===== config.mk =====
export PLATFORM = ihp-sg13g2
export DESIGN_NAME = checkout_monitor
export DESIGN_NICKNAME = d
export VERILOG_FILES = /design/src/rtl/checkout_monitor.sv
export SDC_FILE = /design/constraint.sdc
export NUM_CORES = 1
export LEC_CHECK = 0
export BUFFER_PORTS_ARGS = -buffer_cell sg13g2_buf_2
export CAP_MARGIN = 20
export CELL_PAD_IN_SITES_DETAIL_PLACEMENT = 1
export CELL_PAD_IN_SITES_GLOBAL_PLACEMENT = 2
export CORE_MARGIN = 25
export CORE_UTILIZATION = 30
export CTS_CLUSTER_SIZE = 8
export DETAILED_ROUTE_END_ITERATION = 7
export GPL_TIMING_DRIVEN = 1
export HOLD_SLACK_MARGIN = 0.02
export PLACE_DENSITY = 0.75
export SLEW_MARGIN = 20
export SYNTH_ARGS = -nofsm -noshare
export SYNTH_HDL_FRONTEND = slang
export SYNTH_SLANG_ARGS = --single-unit

===== constraint.sdc =====
create_clock -name clk -period 1.2 [get_ports clk]
set_input_delay 0 -clock clk [delete_from_list [all_inputs] [get_ports clk]]
set_output_delay 0 -clock clk [all_outputs]
set_load 0.05 [all_outputs]

===== src/rtl/checkout_monitor.sv =====
// Checkout scan monitor: counts accepted scans, tracks the last item code, and
// latches a blinking alarm on stolen items until the clerk acknowledges it.
// Optional sale counter is enabled by defining CHECKOUT_SALE_COUNT_EN.
module checkout_monitor #(
    parameter int BLINK_DIV = 25000000,
    parameter int CNT_W     = 8
) (
    input  logic             clk,
    input  logic             reset,
    input  logic             scan,
    input  logic [2:0]       UPC,
    input  logic             mark,
    input  logic             sale,
    input  logic             stolen,
    input  logic             ack,
    output logic [CNT_W-1:0] item_count,
    output logic [CNT_W-1:0] sale_count,
    output logic [2:0]       last_upc,
    output logic             alarm,
    output logic             alarm_led
);

    typedef enum logic {
        IDLE  = 1'b0,
        ALARM = 1'b1
    } state_t;

    localparam logic [CNT_W-1:0] CNT_MAX    = '1;
    localparam logic [CNT_W-1:0] CNT_ONE    = CNT_W'(1);
    localparam logic [25:0]      BLINK_LAST = 26'(BLINK_DIV - 1);

    state_t           state_q;
    state_t           state_d;
    logic             scan_q;
    logic             scan_ev;
    logic             accept;
    logic [CNT_W-1:0] item_q;
    logic [2:0]       upc_q;
    logic [25:0]      blink_cnt;
    logic             led_q;

    // mark is carried on the interface but does not influence the monitor
    logic unused_inputs;
    assign unused_inputs = ^{mark, sale};

    always_ff @(posedge clk) begin
        if (reset) begin
            scan_q <= 1'b1;
        end else begin
            scan_q <= scan;
        end
    end

    assign scan_ev = scan & ~scan_q;

    always_comb begin
        state_d = state_q;
        accept  = 1'b0;
        case (state_q)
            IDLE: begin
                if (scan_ev) begin
                    accept = 1'b1;
                    if (stolen) begin
                        state_d = ALARM;
                    end
                end
            end
            ALARM: begin
                if (ack) begin
                    state_d = IDLE;
                end
            end
            default: state_d = IDLE;
        endcase
    end

    always_ff @(posedge clk) begin
        if (reset) begin
            state_q <= IDLE;
        end else begin
            state_q <= state_d;
        end
    end

    always_ff @(posedge clk) begin
        if (reset) begin
            item_q <= '0;
            upc_q  <= 3'b000;
        end else if (accept) begin
            if (item_q != CNT_MAX) begin
                item_q <= item_q + CNT_ONE;
            end
            upc_q <= UPC;
        end
    end

    // The LED starts lit on entry and flips each time the divider wraps.
    always_ff @(posedge clk) begin
        if (reset) begin
            blink_cnt <= 26'd0;
            led_q     <= 1'b0;
        end else if (state_d == ALARM) begin
            if (state_q == IDLE) begin
                blink_cnt <= 26'd0;
                led_q     <= 1'b1;
            end else if (blink_cnt == BLINK_LAST) begin
                blink_cnt <= 26'd0;
                led_q     <= ~led_q;
            end else begin
                blink_cnt <= blink_cnt + 26'd1;
            end
        end else begin
            blink_cnt <= 26'd0;
            led_q     <= 1'b0;
        end
    end

`ifdef CHECKOUT_SALE_COUNT_EN
    logic [CNT_W-1:0] sale_q;

    always_ff @(posedge clk) begin
        if (reset) begin
            sale_q <= '0;
        end else if (accept && sale && (sale_q != CNT_MAX)) begin
            sale_q <= sale_q + CNT_ONE;
        end
    end

    assign sale_count = sale_q;
`else
    assign sale_count = '0;
`endif

    assign item_count = item_q;
    assign last_upc   = upc_q;
    assign alarm      = (state_q == ALARM);
    assign alarm_led  = led_q;

endmodule


Word-level counts from Yosys, hierarchy flattened
Cells that the tools add are included.

word-level totals
  output and inout bits = 21
  input bits = 10
  logic and storage cells = 27
  register bits = 40

operators by class
  bitwise operators = 5
  multiplexer cells = 8
  eq/ne operators = 3
  $add $sub $neg = 2
  reduce and logical (&&, ||, !) cells = 3

operators by type and width
  cell                   count
  $add 26x1->26 const B  1
  $eq 26x25->1 const B   1
  $add 8x1->8 const B    1
  $ne 8x8->1 const B     1
  $mux 1                 7
  $not 1->1              4
  $reduce_or 4->1        1
  $ne 2x1->1 const B     1
  $pmux 1 s2             1
  $reduce_and 2->1       1
  $reduce_or 2->1        1
  $and 1x1->1            1

Logic depth before layout (Yosys ltp)
Gate-level depths: netlist of run 1.

  depth after elaboration = 6
  depth in mapped cells = 7
  mapped depth without buffers = 4

Least setup slack after synthesis of run 1
OpenSTA, ideal clock, no wires.

  kind = flip-flop to flip-flop
  start = register item_q[2], in the netlist item_count[2]
  end = register item_q[6], in the netlist item_count[6]
  data required time = 1075 ps
  setup time = 125 ps
  data arrival time = 1074 ps
  stages on the path, launching flop included = 5
  buffers on the path = 0
  clock period less this slack = 1200 ps
  path slack = 0 ps
  cells stage by stage = dfrbpq_1 nand4_1 nor4_1 and4_1 nor3_1

on the way
  longest elaborated chain between the ends = 2
  elaborated cells between the ends (all ways) = 3
  those cells by class = add/sub: 1; eq/ne: 1; reduce/logical: 1

RTL lines
  what                                                 RTL line  RTL
  start, declared                                      37        logic [CNT_W-1:0] item_q;
  start signal, assigned                               91        item_q <= item_q + CNT_ONE;
  branches (longest 2 deep; another with $add 8x1->8)  --

Several ways; the timed one is not identified.
A chain may end at the register's enable or synchronous reset.

Worst setup path after layout of run 1
  start = register blink_cnt[1]
  end = register blink_cnt[23]

on the way
  longest elaborated chain between the ends = 2
  elaborated cells between the ends (all ways) = 3
  those cells by class = add/sub: 1; eq/ne: 1; reduce/logical: 1

RTL lines
  what                                                   RTL line  RTL
  start, declared                                        39        logic [25:0] blink_cnt;
  start signal, assigned                                 110       blink_cnt <= blink_cnt + 26'd1;
  branches (longest 2 deep; another with $add 26x1->26)  --

Several ways; the timed one is not identified.

==> results.md, run 1 <==
* Row cnt at 29
* Nets at 353
* Status: finished clean
* Cell taking the most area after synthesis: dfrbpq_1
* Worst setup path start: blink_cnt[1]$_SDFF_PP0_
* DR vias/cell at 5.32
* Total of warnings raised by yosys at 1
* Initial antenna violation count at 0
* R2R setup slack at 20 ps
* Metal2 wire length at 3.97 mm
* CTS tree: done
* Worst reg2reg path startpoint: blink_cnt[1]$_SDFF_PP0_
* Critical path fanouts, max at 7
* First-pass GRT wire length at 11.8 mm
* Critical path's slowest cell: dfrbpq_1
* Sequential element share of the synthesized area at 0.501
* Largest net degree at the start of global routing at 9
* Max-cap violations at 0
* Vias at 1815
* Root Driver: buf_4
* Pre-CTS setup slack at -74.7 ps
* Unique masters post-synth at 28
* Clk slew on worst S/H paths at 40 ps
* Final setup fails at 0
* Number of diodes at 0
* Tap Cells at 0
* Metal3 Wirelength at 3.31 mm
* Die area at 0.0270 mm^2
* Avg Inst Size Synth at 16.4 um^2
* Area growth syn-to-layout at 25.3%
* Drc violations at 0
* CP peak stage delay at 230 ps
* Router iterations before antenna repair at 4
* Startpoint types: flip-flop
* Post-DRT Antenna Nets at 0
* Critical path type: reg2reg
* FF-to-FF path depth at 6
* Starting density of the core at 0.315
* Worst slew pin tran at 248 ps
* Avg WL per Cell at 21.6 um
* Psw at 387 uW
* Number of synthesized register bits at 40
* Gate power share at 0.045
* Crit. End Element: flip-flop
* Util after Layout at 0.395
* Final Hold Viols at 0
* Req. time, crit path at 1300 ps
* GRT overflow at 0
* Hold Crit Class: in2reg
* Routability cong. at 0.488
* Ys flop type: dfrbpq_1
* PwrDens at 511 mW/mm^2
* Sw frac at 0.155
* Crit path DAT at 1280 ps
* Fin crit period at 1180 ps
* Worst-skew pair later-pin latency at 230 ps
* Crit path capture: blink_cnt[23]$_SDFF_PP0_
* Ratio of cells with drive above 1 in the final layout at 0.173
* H-tree Lvls at 3
* Longest Clk Path Bufs at 2
* Vias in the first global route at 1983
* Max-fanout violation count at 0
* DR iter-0 viols at 72
* Routed wire length at 7.38 mm
* Ranking of synthesized cells by area: dfrbpq_1 (50%), a21oi_1 (5.1%), o21ai_1 (4.2%)
* Final Worst Setup Slack at 22.1 ps
* Die Wd at 164 um
* LEAKAGE at 456 nW
* RSZ-0062 raised after global routing: yes
* Ports at 31
* Worst-path cell chain: nand4_1, buf_1, or3_1, buf_1, or3_1, a21oi_1
* Total track usage at 0.0384
* Pwr Total at 2.50 mW
* Synthesized area at 0.00391 mm^2
* Core ar. at 0.0124 mm^2
* Peak supply drop at 0.00567 V
* Worst r2r dst: blink_cnt[23]$_SDFF_PP0_
* Setup TNS at 0 ps
* Clock skew at 5.42 ps
* Buffers on Ports at 20
* Num Clock Sinks at 40
* Sequential share of power at 0.725
* DP HPWL at 5.82 mm
* FMAX at 0.849 GHz
* Hold WS at 31.4 ps
* Int Pwr at 2.12 mW
* Die H at 164 um
* Max-slew headroom at 0.901
* Post-route clock period utilization at 0.982
* Cts bufs inserted at 9
* Fill count at 893
* Clk pwr share at 0.231
* Metal4 wire length at 68 um
* Synth Instances at 238
* Post-synth top area share at 0.501
* Final Max Slew Viols at 0
## layout make-up
cell class                      count  area, um^2  share of cell area
Inverter                           10        54.4              0.0111
Clock buffer                        9         131              0.0267
Tie cell                           48         348              0.0711
Sequential cell                    40        1960               0.401
Timing Repair Buffer               67         628               0.128
Multi-Input combinational cell    167        1780               0.362
## flip-flops by register name, indices dropped and copies added (netlist names)
name	cells
alarm	1
alarm_led	1
blink_cnt	26
item_count	8
last_upc	3
scan_q	1
## cells in the mapped netlist, types with 5 or more instances
library cell and number:
o21ai_1 18, and4_1 7, buf_1 12, xor2_1 6
dfrbpq_1 40, inv_1 10, xnor2_1 6, nor3_1 7
nand2_1 15, and2_1 5, nor4_1 6, nor2_1 21
or3_1 11, a21oi_1 22, nand4_1 14, nand3_1 11
## cell usage in the layout, fill, tap and decap left out, drive strengths merged
master       netlist  final
a21oi             22     22
and2               5      5
and3               4      4
and4               7      7
buf               19     71
dfrbpq            40     40
dlygate4sd3        0      5
inv               10     10
mux2               2      2
nand2             15     15
nand2b             3      3
nand3             11     11
nand3b             4      4
nand4             14     14
nor2              21     21
nor2b              3      3
nor3               7      7
nor4               6      6
o21ai             18     18
or2                1      1
or3               11     11
or4                1      1
tiehi              1     40
tielo              1      8
xnor2              6      6
xor2               6      6
## power by group through the flow
stage	combinational (mW)	sequential, mW	clock (mW)
after global routing	0.123	1.81	0.653
after CTS	0.109	1.81	0.599
after global placement	0.0980	1.84	0
final	0.112	1.81	0.578
after floorplan	0.0610	1.85	0
after detailed placement	0.0983	1.84	0
## kinds of logic (layout without fill, tap and decap cells)
kind of cell,Yosys count,count (layout),synth area share
mux,2,2,0.00928
xor+xnor,12,12,0.0445
flops,40,40,0.501
compound gates,40,40,0.0928
other cells,2,48,0.00371
buf+inv,29,86,0.0649
simple gates,113,113,0.284
## metal layers
metal   vias up  share of wire  track usage
Metal5        -         0.0037            0
Metal4        2         0.0092            0
Metal3       14           0.45       0.0650
Metal2      774           0.54       0.0915
Metal1     1025              -            -
## timing repair
item                       CTS  global route
hold endpoints to repair     5             0
setup endpoints to repair   22            21
gates resized for setup      2            19
pin swaps                    2             9
hold buffers                 5             0
setup buffers                0             1
## critical path: cells and delay by family (launching register included)
| family | cells | cell delay [ps] |
|---|---|---|
| buffers and inverters | 2 | 280 |
| AOI/OAI and AO/OA | 1 | 70 |
| DFF | 1 | 230 |
| and+or+nand+nor | 3 | 480 |
## metrics by stage
stage | instance area (um^2) | instances
2_1_floorplan | 4250 | 284
3_5_place_dp | 4580 | 326
4_1_cts | 4820 | 340
6_report | 4900 | 341
5_1_grt | 4900 | 341
3_3_place_gp | 4580 | 326
## worst min path at each step
stage / slack [ps] / startpoint / to / cells after the start
finish: 30 / ack / blink_cnt[5]$_SDFF_PP0_ / 3
global route: 50 / reset / blink_cnt[3]$_SDFF_PP0_ / 3
CTS: 40 / reset / blink_cnt[5]$_SDFF_PP0_ / 3
detailed placement: 180 / UPC[0] / last_upc[0]$_SDFFE_PP0P_ / 3
global placement: 180 / UPC[2] / last_upc[2]$_SDFFE_PP0P_ / 3
floorplan: 110 / UPC[0] / last_upc[0]$_SDFFE_PP0P_ / 2
(Power assumes the default switching activity.)
==> run 2, diff against run 1 <==
- CORE_UTILIZATION: 30 -> 38
- PLACE_DENSITY: 0.75 -> 0.9
- SLEW_MARGIN: 20 -> unset
==> results.md, run 2 (synthesis results as in run 1) <==
* Worst slew pin tran at 260 ps (+12.0 ps)
* Status: complete, but fails checks
* Row cnt at 26 (-10%)
* Largest Register: blink_cnt
* Max-fanout violation count at 0 (unchanged)
* Pwr Total at 2.50 mW (-0.17%)
* FF-to-FF path depth at 7 (+1)
* Util after Layout at 0.498 (+0.103)
* Routed wire length at 7.65 mm (+3.6%)
* Post-DRT Antenna Nets at 0 (unchanged)
* Avg WL per Cell at 22.2 um (+2.4%)
* Die H at 151 um (-7.8%)
* CTS tree: done
* Clock skew at 2.50 ps (-2.92 ps)
* Core ar. at 0.00991 mm^2 (-20%)
* Die area at 0.0229 mm^2 (-15%)
* Cts bufs inserted at 9 (unchanged)
* Buffers on Ports at 20 (unchanged)
* PwrDens at 507 mW/mm^2 (-0.83%)
* Crit path capture: blink_cnt[14]$_SDFF_PP0_
* Initial antenna violation count at 0 (unchanged)
* Router iterations before antenna repair at 4 (unchanged)
* DR vias/cell at 5.40 (+1.5%)
* Ports at 31 (unchanged)
* Largest net degree at the start of global routing at 9 (unchanged)
* Crit path DAT at 1320 ps (+40 ps)
* Startpoint types: flip-flop
* Ratio of cells with drive above 1 in the final layout at 0.157 (-0.0165)
* Vias in the first global route at 1948 (-1.8%)
* Worst-skew pair later-pin latency at 230 ps (about the same)
* Final Max Slew Viols at 0 (unchanged)
* RSZ-0062 raised after global routing: yes
* Nets at 357 (+1.1%)
* Fin crit period at 1200 ps (+22.6 ps)
* Req. time, crit path at 1320 ps (+20 ps)
* Area growth syn-to-layout at 26.1%
* Pre-CTS setup slack at 31.9 ps (+107 ps)
* Crit. End Element: flip-flop
* GRT overflow at 0 (unchanged)
* Final setup fails at 1 (+1)
* Worst r2r dst: blink_cnt[14]$_SDFF_PP0_
* Max-cap violations at 0 (unchanged)
* Hold Crit Class: in2reg
* Starting density of the core at 0.395 (+0.0799)
* Worst setup path start: blink_cnt[0]$_SDFF_PP0_
* First-pass GRT wire length at 11.8 mm (+0.13%)
* FMAX at 0.833 GHz (-1.9%)
* Critical path's slowest cell: dfrbpq_2
* Critical path type: reg2reg
* Vias at 1864 (+2.7%)
* Commonest cells after routing, fill and taps aside: tiehi (40), dfrbpq_1 (35), buf_1 (31)
* Worst-path cell chain: buf_8, and4_1, nand4_1, o21ai_1, buf_8, buf_1, nor2_1
* Critical path fanouts, max at 6 (-1)
* Peak supply drop at 0.00330 V (-42%)
* R2R setup slack at -0.6 ps (-20 ps)
* DR iter-0 viols at 150 (+110%)
* Number of diodes at 0 (unchanged)
* Setup TNS at -0.551 ps (-0.551 ps)
* Final Worst Setup Slack at -0.551 ps (-22.6 ps)
* Total track usage at 0.0446 (+0.00616)
* Final Hold Viols at 0 (unchanged)
* DP HPWL at 5.56 mm (-4.6%)
* Worst reg2reg path startpoint: blink_cnt[0]$_SDFF_PP0_
* Clk slew on worst S/H paths at 40 ps (about the same)
* Routability cong. at 0.482 (-1.2%)
* Most common cell after layout, fill and taps aside: tiehi
* Drc violations at 0 (unchanged)
* Longest Clk Path Bufs at 2 (unchanged)
* Violations in the final reports: negative setup slack
* Max-slew headroom at 0.896 (-0.00479)
* Root Driver: buf_4
* Fill count at 706 (-21%)
* Footprint of the multi-input gates at 0.00172 mm^2 (-3.4%)
* Num Clock Sinks at 40 (unchanged)
* Seq. cell area at 0.00197 mm^2 (+0.28%)
* Die Wd at 151 um (-7.8%)
* LEAKAGE at 295 nW (-35%)
* Worst path most repeated cell: buf_8
* Post-route clock period utilization at 1.00 (+0.0189)
* H-tree Lvls at 3 (unchanged)
* Max reg flops at 26 (unchanged)
* Tap Cells at 0 (unchanged)
* CP peak stage delay at 200 ps (-30 ps)
## run 2: where the power goes
part | total [mW] | internal (mW) | switching [mW]
clock network | 0.572 | 0.275 | 0.297
logic | 0.112 | 0.0325 | 0.0791
registers | 1.82 | 1.81 | 0.00511
total | 2.50 | 2.12 | 0.381
## run 2: metrics by stage
| step | cell area (um^2) | cells | hold WS, ps |
|---|---|---|---|
| floorplan | 4250 | 284 | 106 |
| global placement | 4560 | 322 | 173 |
| detailed placement | 4560 | 322 | 182 |
| CTS | 4790 | 337 | 21.7 |
| global route | 4930 | 345 | 37.9 |
| finish | 4930 | 345 | 40.2 |
## run 2: timing repair
item,CTS,global route
setup endpoints to repair,0,24
endpoints found under the hold margin,5,0
setup buffers,0,8
hold buffers,6,0
gates resized for setup,0,21
## run 2: critical path, delay by kind of cell, from the launching register on
family,cells,cell delay [ps]
flops,1,200
simple gates,3,410
buf+inv,3,300
compound gates,1,180
## run 2: metal layers
layer | routed length (um) | global-route usage
Metal5 | 0 | 0
Metal4 | 32 | 0
Metal3 | 3120 | 0.0669
Metal2 | 4500 | 0.117
## run 2: final cells by class
cell class | count | area share
sequential | 40 | 0.399
multi-input combinational | 167 | 0.348
timing repair buffer | 71 | 0.145
tie | 48 | 0.0706
clock buffer | 9 | 0.0265
inverter | 10 | 0.0110
## run 2: how the worst min path moves through the flow
| stage | slack, ps | start | to | depth (start not counted) |
|---|---|---|---|---|
| 6_report | 40 | ack | blink_cnt[3]$_SDFF_PP0_ | 3 |
| 5_1_grt | 40 | ack | blink_cnt[3]$_SDFF_PP0_ | 3 |
| 4_1_cts | 20 | ack | blink_cnt[3]$_SDFF_PP0_ | 3 |
| 3_5_place_dp | 180 | UPC[1] | last_upc[1]$_SDFFE_PP0P_ | 3 |
| 3_3_place_gp | 170 | UPC[0] | last_upc[0]$_SDFFE_PP0P_ | 3 |
| 2_1_floorplan | 110 | UPC[0] | last_upc[0]$_SDFFE_PP0P_ | 2 |
==> run 3, diff against run 2 <==
- REMOVE_ABC_BUFFERS: unset -> 1
==> results.md, run 3 (synthesis results as in run 1) <==
* Status: finished clean
* CTS tree: done
* Num Clock Sinks at 40 (unchanged)
* Final setup fails at 0 (-1)
* Hold WS at 47.0 ps (+6.83 ps)
* Ports at 31 (unchanged)
* Routability cong. at 0.489 (+1.6%)
* Most common cell after layout, fill and taps aside: tiehi
* Initial antenna violation count at 0 (unchanged)
* LEAKAGE at 302 nW (+2.4%)
* Fin crit period at 1170 ps (-29.3 ps)
* Ratio of cells with drive above 1 in the final layout at 0.151 (-0.00563)
* Post-DRT Antenna Nets at 0 (unchanged)
* Largest net degree at the start of global routing at 9 (unchanged)
* Core ar. at 0.00991 mm^2 (unchanged)
* Max-slew headroom at 0.906 (+0.00961)
* Max reg flops at 26 (unchanged)
* Commonest cells after routing, fill and taps aside: tiehi (40), dfrbpq_1 (34), buf_2 (28)
* Post-route clock period utilization at 0.976 (-0.0244)
* Pre-CTS setup slack at -32.2 ps (-64.1 ps)
* Die H at 151 um (unchanged)
* DP HPWL at 5.81 mm (+4.5%)
* Metal2 wire length at 4.62 mm (+2.7%)
* Die area at 0.0229 mm^2 (unchanged)
* Int Pwr at 2.12 mW (about the same)
* Starting density of the core at 0.395 (unchanged)
* Pwr Total at 2.51 mW (+0.39%)
* Largest Register: blink_cnt
* PwrDens at 519 mW/mm^2 (+2.3%)
* Psw at 390 uW (+2.4%)
* GRT overflow at 0 (unchanged)
* Total track usage at 0.0470 (+0.00237)
* Cts bufs inserted at 9 (unchanged)
* Worst slew pin tran at 236 ps (-24.1 ps)
* Sequential share of power at 0.724 (-0.003)
* Metal3 Wirelength at 3.04 mm (-2.3%)
* Nets at 350 (-2.0%)
* Die Wd at 151 um (unchanged)
* FMAX at 0.854 GHz (+2.5%)
* Hold Crit Class: in2reg
* Sw frac at 0.155 (+0.00310)
* Clock skew at 5.74 ps (+3.24 ps)
* Final Max Slew Viols at 0 (unchanged)
* Vias in the first global route at 1986 (+2.0%)
* Critical path fanouts, max at 8 (+2)
* Crit. End Element: flip-flop
* Clk pwr share at 0.231 (+0.002)
* Max-cap violations at 0 (unchanged)
* Metal4 wire length at 91 um (+180%)
* First-pass GRT wire length at 12.4 mm (+4.7%)
* Gate power share at 0.045 (about the same)
* Fill count at 699 (-0.99%)
* Final Hold Viols at 0 (unchanged)
* Avg WL per Cell at 22.9 um (+3.5%)
* Area growth syn-to-layout at 23.7%
* Row cnt at 26 (unchanged)
* DR vias/cell at 5.69 (+5.3%)
* Max-fanout violation count at 0 (unchanged)
* Longest Clk Path Bufs at 2 (unchanged)
* Buffers on Ports at 20 (unchanged)
* Router iterations before antenna repair at 4 (unchanged)
* Clk slew on worst S/H paths at 40 ps (about the same)
* Peak supply drop at 0.00281 V (-15%)
* Final Worst Setup Slack at 28.8 ps (+29.3 ps)
* Critical path type: reg2reg
* Req. time, crit path at 1300 ps (-20 ps)
* Tap Cells at 0 (unchanged)
* Routed wire length at 7.75 mm (+1.4%)
* DR iter-0 viols at 111 (-26%)
* Worst-skew pair later-pin latency at 230 ps (about the same)
* Startpoint types: flip-flop
* Vias at 1923 (+3.2%)
* Root Driver: buf_4
* H-tree Lvls at 3 (unchanged)
* Crit path DAT at 1270 ps (-50 ps)
* RSZ-0062 raised after global routing: yes
* Drc violations at 0 (unchanged)
* Number of diodes at 0 (unchanged)
## run 3: timing repair
item | CTS | global route
resized for setup | 4 | 12
hold buffers | 7 | 0
endpoints found under the hold margin | 7 | 0
pin swaps | 1 | 9
endpoints found under the setup margin | 4 | 22
setup buffers | 1 | 4
## run 3: worst paths after layout
path	slack, ps	cells past startpoint	end	from
hold reg to reg	300	2	last_upc[0]$_SDFFE_PP0P_	last_upc[0]$_SDFFE_PP0P_
hold / removal	50	3	blink_cnt[3]$_SDFF_PP0_	reset
setup reg to reg	30	6	blink_cnt[23]$_SDFF_PP0_	blink_cnt[1]$_SDFF_PP0_
setup / recovery	30	6	blink_cnt[23]$_SDFF_PP0_	blink_cnt[1]$_SDFF_PP0_
## run 3: power by group through the flow
| stage | clock, mW | combinational, mW | sequential [mW] |
|---|---|---|---|
| 2_1_floorplan | 0 | 0.0507 | 1.85 |
| 3_3_place_gp | 0 | 0.0923 | 1.84 |
| 3_5_place_dp | 0 | 0.0935 | 1.84 |
| 4_1_cts | 0.595 | 0.107 | 1.82 |
| 5_1_grt | 0.650 | 0.123 | 1.82 |
| 6_report | 0.579 | 0.112 | 1.82 |
## run 3: final cells by class
class | instances | area (um^2) | area share
Tie cell | 48 | 348 | 0.0720
Timing Repair Buffer | 64 | 626 | 0.129
Multi-Input combinational cell | 167 | 1710 | 0.353
Clock buffer | 9 | 131 | 0.0270
Sequential cell | 40 | 1970 | 0.407
Inverter | 10 | 54.4 | 0.0112
## run 3: worst max-delay path: stages, from the launching register on
cell and delay [ps]:
dfrbpq_2 220, nand4_1 130, buf_2 140, or3_1 210
buf_4 130, or3_1 150, a21oi_1 80
## run 3: layer usage
layer | GRT usage | vias up | part of all wire
Metal1 | - | 1024 | -
Metal2 | 0.126 | 880 | 0.60
Metal3 | 0.0684 | 19 | 0.39
Metal4 | 0 | 0 | 0.012
Metal5 | 0 | - | 0
## run 3: metrics by stage
stage          std cells  instance area [um^2]  TNS, ps   util
6_report             338                  4840        0  0.488
2_1_floorplan        265                  4050    -5140      -
3_5_place_dp         317                  4490    -82.0  0.453
3_3_place_gp         317                  4490        0  0.453
5_1_grt              338                  4840    -63.7  0.488
4_1_cts              334                  4750        0  0.480
